## config.mk

```make
export PLATFORM = ihp-sg13g2
export DESIGN_NAME = rx_control_unit
export DESIGN_NICKNAME = d
export VERILOG_FILES = /design/src/rtl/uart_rx_pkg.sv /design/src/rtl/start_bit_counter.sv /design/src/rtl/rx_control_unit.sv
export SDC_FILE = /design/constraint.sdc
export NUM_CORES = 1
export LEC_CHECK = 0
export ABC_AREA = 1
export BUFFER_PORTS_ARGS = -buffer_cell sg13g2_buf_2
export CAP_MARGIN = 20
export CELL_PAD_IN_SITES_DETAIL_PLACEMENT = 1
export CELL_PAD_IN_SITES_GLOBAL_PLACEMENT = 1
export CORE_AREA = 24 24 87 90
export CTS_BUF_LIST = sg13g2_buf_8
export CTS_CLUSTER_DIAMETER = 100
export DETAILED_ROUTE_END_ITERATION = 7
export DIE_AREA = 0 0 111 114
export GPL_TIMING_DRIVEN = 0
export PLACE_DENSITY = 0.45
export SETUP_SLACK_MARGIN = 0.2
export SLEW_MARGIN = 40
export SYNTH_ARGS = -nofsm -noshare
export SYNTH_HDL_FRONTEND = slang
export SYNTH_SLANG_ARGS = --single-unit
```

## constraint.sdc

```tcl
create_clock -name clk -period 0.9 [get_ports clk]
set_input_delay 0.045 -clock clk [delete_from_list [all_inputs] [get_ports clk]]
set_output_delay 0.045 -clock clk [all_outputs]
set_load 0.005 [all_outputs]
```

## src/rtl/uart_rx_pkg.sv

```systemverilog
// Shared definitions for the UART receive path: controller states and the
// half-bit timing constant that the bit timer also derives its period from.
package uart_rx_pkg;

    // Cycles from start-edge detection to the start-bit mid-point sample.
    localparam int HALF_BIT_DEFAULT = 5;

    typedef enum logic [2:0] {
        IDLE      = 3'd0,
        START_CHK = 3'd1,
        GLITCH    = 3'd2,
        RECEIVE   = 3'd3,
        STOP_CHK  = 3'd4,
        STOP_EVAL = 3'd5,
        LOAD      = 3'd6
    } rx_ctrl_state_t;

    // Width of a counter that must reach half_bit without wrapping.
    function automatic int start_cnt_w(input int half_bit);
        return $clog2(half_bit + 1);
    endfunction

endpackage

```

## src/rtl/start_bit_counter.sv

```systemverilog
// Clear/enable up-counter with a terminal-count flag. Saturates at TERM so it
// never wraps even if the enable is left high.
module start_bit_counter #(
    parameter int WIDTH = 3,
    parameter int TERM  = 4
) (
    input  logic             clk,
    input  logic             n_rst,
    input  logic             clr,
    input  logic             en,
    output logic [WIDTH-1:0] count,
    output logic             tc
);

    assign tc = (count == WIDTH'(TERM));

    // Clear has priority; increment only while enabled and below terminal.
    always_ff @(posedge clk or negedge n_rst) begin
        if (!n_rst)          count <= '0;
        else if (clr)        count <= '0;
        else if (en && !tc)  count <= count + WIDTH'(1);
    end

endmodule

```

## src/rtl/rx_control_unit.sv

```systemverilog
// Receive-path sequencer: validates the start bit at mid-bit, runs the bit
// timer over data + stop, strobes the stop-bit checker, then either loads the
// byte into the RX buffer or drops the frame on a framing error.
module rx_control_unit
    import uart_rx_pkg::*;
#(
    parameter int HALF_BIT = HALF_BIT_DEFAULT
) (
    input  logic clk,
    input  logic n_rst,
    input  logic new_packet_detected,
    input  logic serial_in_sync,
    input  logic packet_done,
    input  logic framing_error,
    output logic sbc_clear,
    output logic sbc_enable,
    output logic enable_timer,
    output logic load_buffer,
    output logic start_glitch,
    output logic busy
);

    localparam int CNT_W = start_cnt_w(HALF_BIT);

    rx_ctrl_state_t   state, state_d;
    logic [CNT_W-1:0] start_cnt;
    logic             start_tc;
    logic             cnt_clr;
    logic             cnt_en;

    // Counter only runs in START_CHK; it is zeroed on the terminal cycle so
    // it already reads 0 the moment the FSM leaves START_CHK.
    assign cnt_en  = (state == START_CHK);
    assign cnt_clr = !cnt_en || start_tc;

    start_bit_counter #(
        .WIDTH (CNT_W),
        .TERM  (HALF_BIT - 1)
    ) u_start_cnt (
        .clk   (clk),
        .n_rst (n_rst),
        .clr   (cnt_clr),
        .en    (cnt_en),
        .count (start_cnt),
        .tc    (start_tc)
    );

    // State register.
    always_ff @(posedge clk or negedge n_rst) begin
        if (!n_rst) state <= IDLE;
        else        state <= state_d;
    end

    // Next-state logic and Moore output decode.
    always_comb begin
        state_d      = state;
        sbc_clear    = 1'b0;
        sbc_enable   = 1'b0;
        enable_timer = 1'b0;
        load_buffer  = 1'b0;
        start_glitch = 1'b0;
        busy         = (state != IDLE);
        case (state)
            IDLE: begin
                if (new_packet_detected) state_d = START_CHK;
            end
            START_CHK: begin
                sbc_clear = 1'b1;
                // Line still low at mid-bit means a real start bit.
                if (start_tc) state_d = serial_in_sync ? GLITCH : RECEIVE;
            end
            GLITCH: begin
                start_glitch = 1'b1;
                state_d      = IDLE;
            end
            RECEIVE: begin
                enable_timer = 1'b1;
                if (packet_done) state_d = STOP_CHK;
            end
            STOP_CHK: begin
                sbc_enable = 1'b1;
                state_d    = STOP_EVAL;
            end
            STOP_EVAL: begin
                state_d = framing_error ? IDLE : LOAD;
            end
            LOAD: begin
                load_buffer = 1'b1;
                state_d     = IDLE;
            end
            default: state_d = IDLE;
        endcase
    end

endmodule

```

==> results.json, run 1 <==
{
  "synth_top_area_cell": "dfrbpq_1",
  "yosys.area.top_type_share": 0.478,
  "crit_type": "reg2reg",
  "post-synth-top-count-cell": "nand2_1",
  "vias_per_cell": 4.75,
  "cts.sinks": 6,
  "rsz0062_at_grt": "yes",
  "grt_antenna_before_repair": 0,
  "drive_above_1_share": 0.485,
  "cts_root_buf": "buf_8",
  "track_usage": 0.0170,
  "seqCellArea_um2": 299,
  "worst_clock_skew_ns": 0.00212,
  "dp_hpwl_mm": 1.12,
  "cap_violations": 0,
  "first_pass_iters": 2,
  "yosys-top-cells-area": "dfrbpq_1 (48%), nand2_1 (9.4%), nor2_1 (7.1%)",
  "taps": 0,
  "clk_pin_slew_worst_paths_ns": 0.02,
  "max_slew_margin": 0.939,
  "synth.distinct_cells": 15,
  "ant_nets": 0,
  "wl_metal4_um": 0,
  "yosysWarnings": 1,
  "die_x_um": 111,
  "whs_ns": 0.151,
  "drv_fanout": 0,
  "grt_max_degree": 7,
  "syn_to_final_growth_pct": 47.2,
  "drv_slew": 0,
  "r2r_setup_slack_ns": 0.13,
  "placementRows": 16,
  "crit_arrival_ns": 0.76,
  "place.gp.congestion": 0.453,
  "layout_min_cycle_time_ns": 0.771,
  "routed_wl_mm": 1.44,
  "ir_drop_mv": 3.99,
  "pre_cts_slack_ns": 0.0532,
  "clock_latency_ns": 0.12,
  "hold_viol": 0,
  "p_per_area_nw_per_um2": 1720,
  "fill_cells": 294,
  "route.metal3.wl_um": 393,
  "n_antenna_cell": 0,
  "wl_metal2_mm": 1.05,
  "synth_cells": 44,
  "postLayoutCoreUtil": 0.238,
  "power_mw": 1.56,
  "synthTopCellsByCount": "nand2_1 (8), dfrbpq_1 (6), inv_1 (6), nor2_1 (6)",
  "syn_area_per_cell_um2": 14.0,
  "die_area_um2": 12700,
  "nets": 75,
  "grt_pass1_wl_mm": 2.20,
  "numPortBuffers": 11,
  "cts-buffers-inserted": 3,
  "synth-main-ff-cell": "dfrbpq_1",
  "p_leak_nw": 180,
  "path_max_fanout": 4,
  "vias": 323,
  "tightest_slew_ns": 0.153,
  "hold_class": "in2async",
  "ys_ff_latch": 6,
  "yosysSeqAreaShare": 0.478,
  "die_y_um": 114,
  "setup_viol": 0,
  "cts_tree": "done",
  "ctsHoldBuffers": 0,
  "multi_input_area_um2": 301,
  "grt_pass1_vias": 331,
  "required_ns": 0.89,
  "gr-total-overflow": 0,
  "wl_per_cell_um": 21.2,
  "syn_nets": 50,
  "timing.setup.tns_ns": 0,
  "clock_path_buffers": 2,
  "end_kind": "register",
  "netlist_area_um2": 615,
  "status": "finished clean",
  "drc": 0,
  "design.core.area_um2": 3800,
  "period_share": 0.857,
  "fmax_ghz": 1.30,
  "h-tree-depth": 1,
  "start_util": 0.162,
  "drtIter0Drc": 6,
  "fin_ws_ns": 0.129,
  "ios": 12,
  "cp-start-kind": "register"
}
metal layers:
layer | GRT usage | part of all wire | vias to the layer above
Metal1 | - | - | 191
Metal2 | 0.0540 | 0.73 | 132
Metal3 | 0.0190 | 0.27 | 0
Metal4 | 0 | 0 | 0
Metal5 | 0 | 0 | -
critical path, stage by stage (launching register included):
cell	delay (ns)
dfrbpq_2	0.20
nor2_2	0.10
nand3_1	0.14
nand3_1	0.10
nor2b_1	0.05
nor2b_1	0.06
registers in the layout, indices dropped and copies added (netlist names):
name	flops
u_start_cnt.count	3
state	3
layout by cell type, fill, tap and decap left out, types with 3 or more instances in the layout:
master	count
dfrbpq_1	3
nand3_1	3
buf_1	7
nand2_2	4
nor2_2	4
buf_8	3
nand2_1	5
nor2_1	3
dfrbpq_2	3
inv_1	7
buf_2	12
where the power goes:
| group | total, mW | internal [mW] | switching [mW] |
|---|---|---|---|
| logic | 0.630 | 0.308 | 0.321 |
| registers | 0.603 | 0.529 | 0.0739 |
| clock network | 0.326 | 0.247 | 0.0787 |
| total | 1.56 | 1.08 | 0.474 |
final timing paths:
check	from	to	cells after the start
setup / recovery	state[0]	state[0]	5
hold / removal	n_rst	u_start_cnt.count[0]	1
setup reg to reg	state[0]	state[0]	5
hold reg to reg	u_start_cnt.count[0]	u_start_cnt.count[0]	1
max in group asynchronous	n_rst	state[1]	1
min in group clk	framing_error	state[2]	4
per-stage QoR:
stage	instance area [µm²]	instances
6_report	905	68
3_5_place_dp	717	55
3_3_place_gp	717	55
2_1_floorplan	617	44
5_1_grt	905	68
4_1_cts	853	66
logic make-up (layout without fill, tap and decap cells):
family / Yosys count / after routing / share of synthesized area
AO/OA/AOI/OAI: 4 / 4 / 0.0590
buffers and inverters: 8 / 32 / 0.0885
XOR/XNOR: 1 / 1 / 0.0236
flip-flops: 6 / 6 / 0.478
AND/OR/NAND/NOR: 25 / 25 / 0.351
repair_timing:
item                                    CTS  global route
pin swaps                                 2             6
setup buffers                             7             2
resized for setup                         1            10
endpoints found under the setup margin    6             9
area by class of cell:
class                   instances  share of cell area
clock buffers                   3              0.0782
clock inverters                 1             0.00601
inverters                       8              0.0601
multi-input cells              30               0.333
flip-flops and latches          6               0.331
repair buffers                 20               0.192
Note: power is estimated with default switching activity, not from simulation.
==> inputs of run 2 (changes only) <==
PLACE_DENSITY = default   (was 0.45)
PLACE_DENSITY_LB_ADDON = 0.2   (was default)
==> run 2 against run 1 <==
Flip-flop and latch count is the same. Via count rose by 0.93%. Die area unchanged. Non-clock buffer count up 3. Routed wire length up 0.14%. Clock-buffer cell count did not move. Largest cell class unchanged.
==> results.json, run 2 (synthesis gave the netlist of run 1 again) <==
{
  "drc": 0,
  "p_sw_mw": 0.491,
  "wl_per_cell_um": 20.3,
  "drtIter0Drc": 14,
  "hold_viol": 0,
  "end_kind": "register",
  "layout_commonest_cell": "buf_2",
  "ant_nets": 0,
  "fill_cells": 293,
  "setup_viol": 0,
  "cts-buffers-inserted": 3,
  "p_leak_nw": 177,
  "place.gp.congestion": 0.488,
  "design.core.area_um2": 3800,
  "clk_pin_slew_worst_paths_ns": 0.02,
  "internal-power_mw": 1.19,
  "n_antenna_cell": 0,
  "crit_type": "reg2reg",
  "cap_violations": 0,
  "cts_tree": "done",
  "clock_path_buffers": 2,
  "drive_above_1_share": 0.521,
  "cts_root_buf": "buf_8",
  "grt_pass1_vias": 371,
  "combPwrFrac": 0.441,
  "die_area_um2": 12700,
  "period_share": 0.850,
  "nets": 78,
  "die_y_um": 114,
  "drv_fanout": 0,
  "ir_drop_mv": 8.20,
  "ios": 12,
  "syn_to_final_growth_pct": 56.6,
  "timing.setup.tns_ns": 0,
  "taps": 0,
  "worst_clock_skew_ns": 0.00177,
  "clock_latency_ns": 0.12,
  "rsz0062_at_grt": "yes",
  "vias_per_cell": 4.59,
  "p_per_area_nw_per_um2": 1740,
  "die_x_um": 111,
  "cts.sinks": 6,
  "drv_slew": 0,
  "numPortBuffers": 11,
  "placementRows": 16,
  "required_ns": 0.90,
  "max_slew_margin": 0.953,
  "hold_class": "in2reg",
  "layout_min_cycle_time_ns": 0.765,
  "grt_max_degree": 7,
  "ctsHoldBuffers": 0,
  "track_usage": 0.0182,
  "switching_share": 0.293,
  "h-tree-depth": 1,
  "grt_pass1_wl_mm": 2.36,
  "first_pass_iters": 2,
  "postLayoutCoreUtil": 0.253,
  "tightest_slew_ns": 0.119,
  "seqPwrFrac": 0.361,
  "start_util": 0.162,
  "fmax_ghz": 1.31,
  "mostFrequentLayoutCells": "buf_2 (13), buf_1 (8), inv_1 (7)",
  "dp_hpwl_mm": 1.11,
  "reg_top3": "state: 3 flops, u_start_cnt.count: 3 flops",
  "gr-total-overflow": 0,
  "vias": 326,
  "routed_wl_mm": 1.44,
  "status": "finished clean",
  "cp-start-kind": "register",
  "path_max_fanout": 4,
  "crit_arrival_ns": 0.76,
  "grt_antenna_before_repair": 0,
  "clockPowerShare": 0.198
}
-- run 2: changes by cell type in the layout (fill, tap and decap cells not counted), sizes merged --
cell | previous run | this run
buf | 23 | 26
-- run 2: through the flow --
step / cells / area [µm²] / hold WS [ns] / power [mW] / setup slack (ns)
after floorplan: 44 / 617 / 0.142 / 0.876 / 0.192
after global placement: 55 / 717 / 0.261 / 1.06 / 0.0428
after detailed placement: 55 / 717 / 0.263 / 1.06 / 0.0350
after CTS: 68 / 900 / 0.134 / 1.60 / 0.0939
after global routing: 71 / 963 / 0.160 / 1.81 / 0.0470
final: 71 / 963 / 0.133 / 1.68 / 0.135
-- run 2: routing by layer --
metal / wire length [µm] / vias to the layer above / global-route usage
Metal5: 0 / - / 0
Metal4: 0 / 0 / 0
Metal3: 571 / 0 / 0.0242
Metal2: 870 / 131 / 0.0524
Metal1: - / 195 / -
-- run 2: critical path: stages, from the launching register on --
cell and delay [ns]:
dfrbpq_2 0.21, inv_4 0.03, nor3_2 0.10, buf_2 0.13, a21oi_2 0.05, nor2b_1 0.07
nor2b_1 0.05
-- run 2: path summary, 6_finish.rpt --
check	startpoint	to	slack, ns	depth (start not counted)
max	state[0]	state[0]	0.14	6
max in group asynchronous	n_rst	state[1]	0.72	1
max reg2reg	state[0]	state[0]	0.14	6
min reg2reg	u_start_cnt.count[0]	u_start_cnt.count[0]	0.26	1
min in group asynchronous	n_rst	u_start_cnt.count[0]	0.15	1
min	packet_done	state[1]	0.13	4
-- run 2: final cells by class --
class	instances	area (µm²)	area share
inverters	8	54.4	0.0565
multi-input cells	30	308	0.320
clock buffers	3	70.8	0.0734
clock inverters	1	5.44	0.00565
flip-flops and latches	6	301	0.313
repair buffers	23	223	0.232
-- run 2: power groups by stage --
stage / registers, mW / clock network, mW / logic, mW
6_report: 0.606 / 0.332 / 0.740
5_1_grt: 0.621 / 0.350 / 0.842
4_1_cts: 0.605 / 0.335 / 0.656
3_5_place_dp: 0.607 / 0 / 0.448
3_3_place_gp: 0.611 / 0 / 0.445
2_1_floorplan: 0.588 / 0 / 0.288
-- run 2: timing repair --
item,CTS,global route
setup endpoints to repair,7,10
setup buffers,9,3
pin swaps,7,7
gates resized for setup,8,8
